### config.mk
export PLATFORM = ihp-sg13g2
export DESIGN_NAME = sqrt_32b_pipe
export DESIGN_NICKNAME = d
export VERILOG_FILES = /design/src/rtl/sqrt_32b_pipe.sv
export SDC_FILE = /design/constraint.sdc
export NUM_CORES = 1
export LEC_CHECK = 0
export ABC_CLOCK_PERIOD_IN_PS = 9300
export BUFFER_PORTS_ARGS = -buffer_cell sg13g2_buf_2
export CAP_MARGIN = 20
export CORE_ASPECT_RATIO = 0.5
export CORE_UTILIZATION = 64
export DETAILED_ROUTE_END_ITERATION = 10
export PLACE_DENSITY = 0.82
export SLEW_MARGIN = 15
export SYNTH_ARGS = -nofsm -noshare
export SYNTH_HDL_FRONTEND = slang
export SYNTH_SLANG_ARGS = --single-unit
### constraint.sdc
create_clock -name Clock -period 9.3 [get_ports Clock]
set_input_delay 0 -clock Clock [delete_from_list [all_inputs] [get_ports Clock]]
set_output_delay 0 -clock Clock [all_outputs]
set_load 0.02 [all_outputs]
### src/rtl/sqrt_32b_pipe.sv
// Pipelined integer square root: root = floor(sqrt(X)), rem = X - root^2.
// Non-restoring digit-by-digit recurrence, BITS_PER_STAGE root bits per register stage.
module sqrt_32b_pipe #(
    parameter int unsigned W_OUT          = 16,
    parameter int unsigned BITS_PER_STAGE = 4
) (
    input  logic                 Clock,
    input  logic                 Resetn,
    input  logic                 Enable,
    input  logic                 in_valid,
    input  logic [2*W_OUT-1:0]   X,
    output logic                 out_valid,
    output logic [W_OUT-1:0]     root,
    output logic [W_OUT:0]       rem
);
    localparam int unsigned LAT = W_OUT / BITS_PER_STAGE;

    // rem is a two's-complement partial remainder; its MSB is the sign
    typedef struct packed {
        logic [2*W_OUT-1:0] x;
        logic [W_OUT-1:0]   root;
        logic [W_OUT+1:0]   rem;
    } stage_t;

    function automatic stage_t step(input stage_t s);
        stage_t           r;
        logic [W_OUT+1:0] t;
        r = s;
        for (int unsigned i = 0; i < BITS_PER_STAGE; i++) begin
            t = {r.rem[W_OUT-1:0], r.x[2*W_OUT-1 -: 2]};
            if (r.rem[W_OUT+1])
                t = t + {r.root, 2'b11};
            else
                t = t - {r.root, 2'b01};
            r.root = {r.root[W_OUT-2:0], ~t[W_OUT+1]};
            r.x    = r.x << 2;
            r.rem  = t;
        end
        return r;
    endfunction

    // Last stage: remaining iterations plus the sign correction of the remainder
    function automatic logic [2*W_OUT:0] finish(input stage_t s);
        stage_t r;
        r = step(s);
        if (r.rem[W_OUT+1])
            r.rem = r.rem + {1'b0, r.root, 1'b1};
        return {r.root, r.rem[W_OUT:0]};
    endfunction

    stage_t             s_in;
    stage_t             st_d [LAT-1];
    stage_t             st_q [LAT-1];
    logic [LAT-2:0]     vld_q;
    logic [W_OUT-1:0]   root_d, root_q;
    logic [W_OUT:0]     rem_d, rem_q;
    logic               out_valid_q;

    always_comb begin
        s_in.x    = X;
        s_in.root = '0;
        s_in.rem  = '0;
        st_d[0]   = step(s_in);
        for (int unsigned k = 1; k < LAT - 1; k++)
            st_d[k] = step(st_q[k-1]);
        {root_d, rem_d} = finish(st_q[LAT-2]);
    end

    always_ff @(posedge Clock or negedge Resetn) begin
        if (!Resetn) begin
            for (int unsigned k = 0; k < LAT - 1; k++)
                st_q[k] <= '0;
            vld_q       <= '0;
            root_q      <= '0;
            rem_q       <= '0;
            out_valid_q <= 1'b0;
        end else if (Enable) begin
            st_q     <= st_d;
            vld_q[0] <= in_valid;
            for (int unsigned k = 1; k < LAT - 1; k++)
                vld_q[k] <= vld_q[k-1];
            root_q      <= root_d;
            rem_q       <= rem_d;
            out_valid_q <= vld_q[LAT-2];
        end
    end

    assign out_valid = out_valid_q;
    assign root      = root_q;
    assign rem       = rem_q;

endmodule

==> impl_metrics.tcl, run 1 <==
set metrics [dict create \
    synthTopCellsByCount "xnor2_1 (308), o21ai_1 (305), buf_1 (294)" \
    grt_setup_unrepaired "no" \
    crit_top_cell "a221oi_1" \
    vias 22400 \
    hold_viol_final 0 \
    max_stage_delay_ns 0.38 \
    area_growth_pct 4.98 \
    cts_tree "built" \
    die_height_um 204 \
    crit_path_end_kind "flip-flop" \
    detail-route-antenna-nets 0 \
    die_area_um2 76100 \
    synth_nets 3069 \
    synthSimpleGateAreaFrac_pct 27.3 \
    io_buffers 69 \
    antennaDiodeCount 0 \
    cp-start-kind "flip-flop" \
    drv_slew 0 \
    netlist_instances 3033 \
    reg2reg_depth 42 \
    antenna_found_initial 0 \
    grt_max_degree 17 \
    rows 44 \
    critPathKind "flip-flop to flip-flop" \
    track_usage_pct 14.5 \
    fmax_ghz 0.116 \
    ys_seq_area_share_pct 20.0 \
    fin_tns_setup_ns 0 \
    clkTransAtPathRegs_ns 0.02 \
    clock_path_buffers 3 \
    synth_comb_area_leader "simple AND/OR/NAND/NOR gates" \
    wl_um 87200 \
    crit_required_ns 9.45 \
    grt_pass1_wl_um 135000 \
    layout.nets 3066 \
    drv_fanout 1 \
    cts_made_buffers 49 \
    core_um2 56100 \
    drcViolationCount 0 \
    syn-cell-area_um2 36600 \
    drv_cap 0 \
    maxSlewHeadroom_pct 74.2 \
    synth_ff_type "dfrbpq_1" \
    status "complete, but fails checks" \
    first_pass_iters 5 \
    place_congestion 0.510 \
    drive_gt1_share_pct 4.38 \
    synth.area.mux_share_pct 6.51 \
    synth-seq-cells 149 \
    post-route-util_pct 68.4 \
    violations "fanout limit" \
    arrival_ns 8.75 \
    drtIter0Drc 2362 \
    grt_pass1_vias 20000 \
    yosys_warnings 1 \
    min_path_cells 5 \
    synth.top_cells.by_area "dfrbpq_1 (20%), xnor2_1 (12%), o21ai_1 (7.6%)" \
    synth_area_per_cell_um2 12.1 \
    via_per_inst 7.38 \
    pin_count 70 \
    cts_max_level 5 \
    period_minus_slack_ns 8.60 \
    critPathSlowestCell "a221oi_1" \
    fillers 2730 \
    synth_top_area_share_pct 20.0 \
    grt.overflow.total 0 \
    cts.sinks 149 \
    yosysTopAreaCell "dfrbpq_1" \
    tap_cells 0 \
    tightest_slew_ns 0.647 \
    critPathMaxFanout 8 \
    finClkSkew_ns 0.0392 \
    setup_violations 0 \
    insertion_delay_ns 0.31 \
    die_w_um 373 \
    min-delay-path-class "primary input to flip-flop" \
    cts_root_buf "buf_16" \
    synth-xor-area-share_pct 14.8 \
    start_util_pct 65.2 \
    period_share_pct 92.5 \
    wire_per_inst_um 28.7 \
    post_synth_num_cell_types 38 \
    hpwl_um 62400 \
    yosysMostFrequentCell "xnor2_1" \
    synth_compound_area_share_pct 20.4 \
]
## cell usage in the layout (no fill, tap or decap), drive strengths merged, types with 66 or more instances in the layout
cell and instances:
buf 362, xnor2 308, o21ai 305, nand2 282
nor2 273, a21oi 209, dfrbpq 149, mux2 127
inv 123, nand3 104, a221oi 79, nor3 76
and2 73, a22oi 71, a21o 70, xor2 66
## layer usage
metal,wire [µm],global-route usage [%]
Metal5,517,0.135
Metal4,10400,1.46
Metal3,34500,20.4
Metal2,41800,37.8
## timing repair
action | 4_1_cts | 5_1_grt
endpoints found under the hold margin | 36 | 0
endpoints found under the setup margin | 0 | 3
setup buffers | 0 | 5
hold buffers | 31 | 0
gates resized for setup | 0 | 1
## worst max-delay path, delay by kind of cell, from the launching register on
family | cells | cell delay, ns
simple gates | 15 | 2.65
mux | 1 | 0.25
buf+inv | 6 | 1.21
compound gates | 19 | 3.87
xor+xnor | 1 | 0.26
flops | 1 | 0.21
## flip-flops by register name, summed over array words and instances, names as in the netlist
name,count
root_d,12
rem,17
st_q,64
st_d,36
vld_q,3
root,16
out_valid,1
## final timing paths
check | startpoint | end | slack, ns
worst max-delay path | st_q[17]$_DFFE_PN0P_ | rem[15]$_DFFE_PN0P_ | 0.70
worst min-delay path | X[30] | st_q[145]$_DFFE_PN0P_ | 0.10
worst max register to register | st_q[17]$_DFFE_PN0P_ | rem[15]$_DFFE_PN0P_ | 0.70
worst min register to register | root[2]$_DFFE_PN0P_ | root[2]$_DFFE_PN0P_ | 0.31
max in group asynchronous | Resetn | root_d[5]$_DFFE_PN0P_ | 7.24
min in group asynchronous | Resetn | st_q[78]$_DFFE_PN0P_ | 0.29
## cells by family (layout without fill, tap and decap cells)
family / count (synthesis) / in the layout
AO/OA/AOI/OAI: 734 / 734
XOR/XNOR: 374 / 374
buffers and inverters: 510 / 516
flip-flops: 149 / 149
multiplexers: 129 / 129
AND/OR/NAND/NOR: 1137 / 1137
## through the flow
step | setup slack [ns] | instances | instance area (µm²) | hold slack, ns
6_report | 0.697 | 3039 | 38400 | 0.105
5_1_grt | 0.0877 | 3039 | 38400 | 0.0412
4_1_cts | 0.639 | 3034 | 38400 | 0.0217
3_5_place_dp | 0.734 | 2943 | 35600 | 0.156
3_3_place_gp | 1.18 | 2943 | 35600 | 0.157
2_1_floorplan | 2.76 | 3033 | 36600 | 0.0723
## final cells by class
class | instances | area (µm²) | share of cell area (%)
clock buffer | 49 | 2220 | 5.79
clock inverter | 11 | 59.9 | 0.156
multi-input combinational | 2374 | 25300 | 65.9
timing repair buffer | 344 | 2910 | 7.58
sequential | 149 | 7300 | 19.0
inverter | 112 | 611 | 1.59
Power of run 1 is left out: the tool's default activity adds up to more than one toggle a clock period on the data nets, which glitch-free logic cannot reach.
==> inputs of run 2 (changes only) <==
--- a/config.mk
+++ b/config.mk
@@ -10,8 +10,9 @@
 export CAP_MARGIN = 20
 export CORE_ASPECT_RATIO = 0.5
 export CORE_UTILIZATION = 64
+export CTS_BUF_LIST = sg13g2_buf_8
 export DETAILED_ROUTE_END_ITERATION = 10
-export PLACE_DENSITY = 0.82
+export PLACE_DENSITY = 0.93
 export SLEW_MARGIN = 15
 export SYNTH_ARGS = -nofsm -noshare
 export SYNTH_HDL_FRONTEND = slang
==> run 2 against run 1 <==
The run still ends with fanout limit unresolved. Worst hold slack lost 0.076 ns. Clock skew shrank 0.013 ns. First-iteration DRC count up 21%. Setup slack lost 0.18 ns. Sequential share of layout area is 0.56 points higher. Maximum frequency shrank 2.1%. Global-route usage increased by 1.2 points. Critical path type unchanged. Largest cell class unchanged.
==> impl_metrics.tcl, run 2 (synthesis results as in run 1) <==
set metrics [dict create \
    drv_cap 0 \
    drv_fanout 1 \
    fillers 2593 \
    drtIter0Drc 2856 \
    die_height_um 204 \
    clock_path_buffers 3 \
    area_growth_pct 1.99 \
    period_share_pct 94.5 \
    crit_top_cell "a221oi_1" \
    hpwl_um 64600 \
    drv_slew 0 \
    die_w_um 373 \
    min_from "Enable" \
    cts_made_buffers 49 \
    critPathSlowestCell "a221oi_1" \
    grt.overflow.total 0 \
    grt_pass1_vias 21000 \
    cp-start-kind "flip-flop" \
    place_congestion 0.537 \
    maxSlewHeadroom_pct 70.9 \
    crit_path_end_kind "flip-flop" \
    die_area_um2 76100 \
    grt_max_degree 17 \
    cts_max_level 5 \
    largest_reg_flops 64 \
    first_pass_iters 6 \
    arrival_ns 8.98 \
    detail-route-antenna-nets 0 \
    cts.sinks 149 \
    rows 44 \
    regMostFlops "st_q" \
    cts_tree "built" \
    tightest_slew_ns 0.729 \
    layout_commonest_cell "xnor2_1" \
    fin_tns_setup_ns 0 \
    wl_metal3_um 35700 \
    wl_um 95500 \
    critPathMaxFanout 8 \
    track_usage_pct 15.7 \
    stdcell_count 3036 \
    insertion_delay_ns 0.32 \
    r2r-start "st_q[83]$_DFFE_PN0P_" \
    crit_required_ns 9.50 \
    finClkSkew_ns 0.0257 \
    wire_per_inst_um 31.5 \
    tap_cells 0 \
    critPathKind "flip-flop to flip-flop" \
    core_um2 56100 \
    pin_count 70 \
    period_minus_slack_ns 8.79 \
    via_per_inst 7.84 \
    grt_pass1_wl_um 145000 \
    layout.nets 3063 \
    status "complete, but fails checks" \
    timing.final.ws_setup_ns 0.513 \
    worstSetupStartpoint "st_q[83]$_DFFE_PN0P_" \
    max_stage_delay_ns 0.46 \
    layout_common_cells "xnor2_1 (308), o21ai_1 (305), nand2_1 (280)" \
    antennaDiodeCount 0 \
    preCtsSetupSlack_ns 0.681 \
    grt_setup_unrepaired "no" \
    wl_metal4_um 18200 \
    min-delay-path-class "primary input to flip-flop" \
    fmax_ghz 0.114 \
    hold_viol_final 0 \
    regArea_um2 7300 \
    drt-metal2-wl_um 40900 \
    violations "fanout limit" \
    start_util_pct 65.2 \
    cts_root_buf "buf_8" \
    setup_violations 0 \
    multiInputGateArea_um2 25300 \
    antenna_found_initial 0 \
    drcViolationCount 0 \
    io_buffers 69 \
    dp.cells 2940 \
    drive_gt1_share_pct 4.38 \
    vias 23800 \
    clkTransAtPathRegs_ns 0.03 \
]
-- run 2: final timing paths --
check | end | slack, ns | depth (start not counted)
max | st_q[17]$_DFFE_PN0P_ | 0.51 | 40
min | root[15]$_DFFE_PN0P_ | 0.03 | 3
max reg2reg | st_q[17]$_DFFE_PN0P_ | 0.51 | 40
min reg2reg | rem[11]$_DFFE_PN0P_ | 0.30 | 2
max in group asynchronous | st_q[75]$_DFFE_PN0P_ | 7.43 | 8
min in group asynchronous | st_q[60]$_DFFE_PN0P_ | 0.32 | 2
-- run 2: layer usage --
| layer | track usage [%] | share of wire (%) | vias to the layer above |
|---|---|---|---|
| Metal3 | 20.5 | 37 | 2373 |
| Metal1 | - | - | 10500 |
| Metal2 | 39.1 | 43 | 10900 |
| Metal4 | 5.16 | 19 | 107 |
| Metal5 | 0.167 | 0.70 | - |
-- run 2: through the flow --
| stage | cell area (µm²) | util [%] | hold WS, ns |
|---|---|---|---|
| finish | 37300 | 66.5 | 0.0288 |
| detailed placement | 35500 | 63.3 | 0.158 |
| CTS | 37200 | 66.4 | 0.00451 |
| global route | 37300 | 66.5 | 0.00721 |
| global placement | 35500 | 63.3 | 0.155 |
| floorplan | 36600 | - | 0.0723 |
-- run 2: repair_timing --
item                                    4_1_cts  5_1_grt
endpoints found under the setup margin        0        6
setup buffers                                 0        5
hold endpoints to repair                     33        1
hold buffers                                 30        1
resized for setup                             0        2
-- run 2: layout make-up --
class / instances / area share [%]
clock buffer: 49 / 3.10
clock inverter: 11 / 0.160
inverter: 112 / 1.64
multi-input combinational: 2374 / 67.8
sequential: 149 / 19.6
timing repair buffer: 341 / 7.73
-- run 2: critical path: cells and delay by family (launching register included) --
kind	cells	cell delay (ns)
compound gates	18	4.17
buf+inv	5	1.18
flops	1	0.23
simple gates	14	2.33
xor+xnor	3	0.76
Power of run 2 is left out for the same reason.
==> inputs of run 3 (changes only) <==
--- a/config.mk
+++ b/config.mk
@@ -8,7 +8,6 @@
 export ABC_CLOCK_PERIOD_IN_PS = 9300
 export BUFFER_PORTS_ARGS = -buffer_cell sg13g2_buf_2
 export CAP_MARGIN = 20
-export CORE_ASPECT_RATIO = 0.5
 export CORE_UTILIZATION = 64
 export CTS_BUF_LIST = sg13g2_buf_8
 export DETAILED_ROUTE_END_ITERATION = 10
==> run 3 against run 2 <==
The run still ends with fanout limit unresolved. Clock skew is 0.0079 ns lower. Sequential share of layout area about the same. Cell count is 0.23% lower. Setup slack gained 0.11 ns. Wire length shrank 7.8%. Sequential cell count did not move. Global-route usage fell by 0.83 points. Maximum frequency grew 1.3%. Core utilization up 0.14 points. Register-to-register slack better by 0.11 ns. Critical path depth stayed put.
==> impl_metrics.tcl, run 3 (synthesis results as in run 1) <==
set metrics [dict create \
    critPathKind "flip-flop to flip-flop" \
    cts_max_level 5 \
    arrival_ns 8.86 \
    critPathSlowestCell "a221oi_1" \
    die_w_um 274 \
    layout_common_cells "xnor2_1 (308), o21ai_1 (305), nand2_1 (280)" \
    crit_required_ns 9.49 \
    grt_pass1_wl_um 137000 \
    crit_family "compound AO/OA/AOI/OAI gates" \
    drv_fanout 1 \
    hold_viol_final 0 \
    grt_pass1_vias 20500 \
    io_buffers 69 \
    period_share_pct 93.3 \
    max_stage_delay_ns 0.45 \
    fillers 2584 \
    tightest_slew_ns 0.824 \
    drcViolationCount 0 \
    grt_setup_unrepaired "no" \
    core_um2 55900 \
    violations "fanout limit" \
    period_minus_slack_ns 8.67 \
    die_height_um 274 \
    stdcell_count 3029 \
    layout_commonest_cell "xnor2_1" \
    insertion_delay_ns 0.31 \
    start_util_pct 65.4 \
    crit_top_cell "a221oi_1" \
    layout.nets 3056 \
    drive_gt1_share_pct 4.36 \
    cts_tree "built" \
    antennaDiodeCount 0 \
    crit_buf_inv 5 \
    regMostFlops "st_q" \
    clock_path_buffers 3 \
    hpwl_um 67200 \
    via_per_inst 7.58 \
    rows 62 \
    fmax_ghz 0.115 \
    drtIter0Drc 2782 \
    cts_root_buf "buf_8" \
    crit_path_end_kind "flip-flop" \
    grt_max_degree 17 \
    critPathMaxFanout 8 \
    pin_count 70 \
    detail-route-antenna-nets 0 \
    antenna_found_initial 0 \
    preCtsSetupSlack_ns 0.691 \
    setup_violations 0 \
    largest_reg_flops 64 \
    status "complete, but fails checks" \
    area_growth_pct 1.82 \
    maxSlewHeadroom_pct 67.1 \
    place_congestion 0.577 \
    tap_cells 0 \
    track_usage_pct 14.8 \
    fin_tns_setup_ns 0 \
    finClkSkew_ns 0.0178 \
    cp-start-kind "flip-flop" \
    drv_cap 0 \
    post-route-util_pct 66.6 \
    cts_made_buffers 49 \
    clkTransAtPathRegs_ns 0.03 \
    wl_um 88000 \
    dp.cells 2936 \
    die_area_um2 75100 \
    vias 23000 \
    grt.overflow.total 0 \
    wire_per_inst_um 29.1 \
    first_pass_iters 5 \
    min-delay-path-class "primary input to flip-flop" \
    timing.final.ws_setup_ns 0.627 \
    cts.sinks 149 \
    drv_slew 0 \
]
==> run 3: cell count changes in the layout (fill, tap and decap cells not counted) <==
| cell | delta |
|---|---|
| dlygate4sd3_1 | -1 |
| nor2_2 | -1 |
| nor2_1 | +1 |
| buf_1 | -6 |
==> run 3: cell type report <==
cell class | instances | area [µm²] | area share (%)
Multi-Input combinational cell | 2374 | 25300 | 67.9
Clock buffer | 49 | 1160 | 3.10
Timing Repair Buffer | 334 | 2820 | 7.58
Sequential cell | 149 | 7300 | 19.6
Clock inverter | 11 | 59.9 | 0.161
Inverter | 112 | 611 | 1.64
==> run 3: what timing repair did <==
item                                    CTS  global route
hold buffers                             30             0
setup buffers                             0             3
endpoints found under the hold margin    31             0
endpoints found under the setup margin    0             4
gates resized for setup                   0             1
==> run 3: per-stage QoR <==
stage                     hold slack, ns  cell area [µm²]
after CTS                         0.0111            37200
after floorplan                   0.0723            36600
after global routing              0.0213            37300
after global placement             0.159            35500
final                             0.0632            37300
after detailed placement           0.164            35500
==> run 3: final timing paths <==
check	startpoint	end	slack, ns	cells past startpoint
worst max-delay path	root_d[7]$_DFFE_PN0P_	rem[15]$_DFFE_PN0P_	0.63	40
worst min-delay path	Enable	root[15]$_DFFE_PN0P_	0.06	3
worst max register to register	root_d[7]$_DFFE_PN0P_	rem[15]$_DFFE_PN0P_	0.63	40
worst min register to register	st_d[62]$_DFFE_PN0P_	st_q[62]$_DFFE_PN0P_	0.29	2
max in group asynchronous	Resetn	root[13]$_DFFE_PN0P_	7.94	6
min in group asynchronous	Resetn	st_d[89]$_DFFE_PN0P_	0.29	2
==> run 3: worst reg2reg max path: cells and delay by family (launching register included) <==
family                 cells  stage delay (ns)
buffers and inverters      5             0.99
DFF                        1             0.27
muxes                      1             0.21
AOI/OAI and AO/OA         19             4.43
and+or+nand+nor           15             2.67
==> run 3: routing by layer <==
layer   share of wire [%]  track usage [%]  vias up  wire length (µm)
Metal4                 14             2.18       88             12700
Metal3                 40             20.9     2149             34900
Metal2                 45             38.2    10300             39500
Metal1                  -                -    10400                 -
Metal5               0.94           0.0634        -               831
Power of run 3 is left out for the same reason.
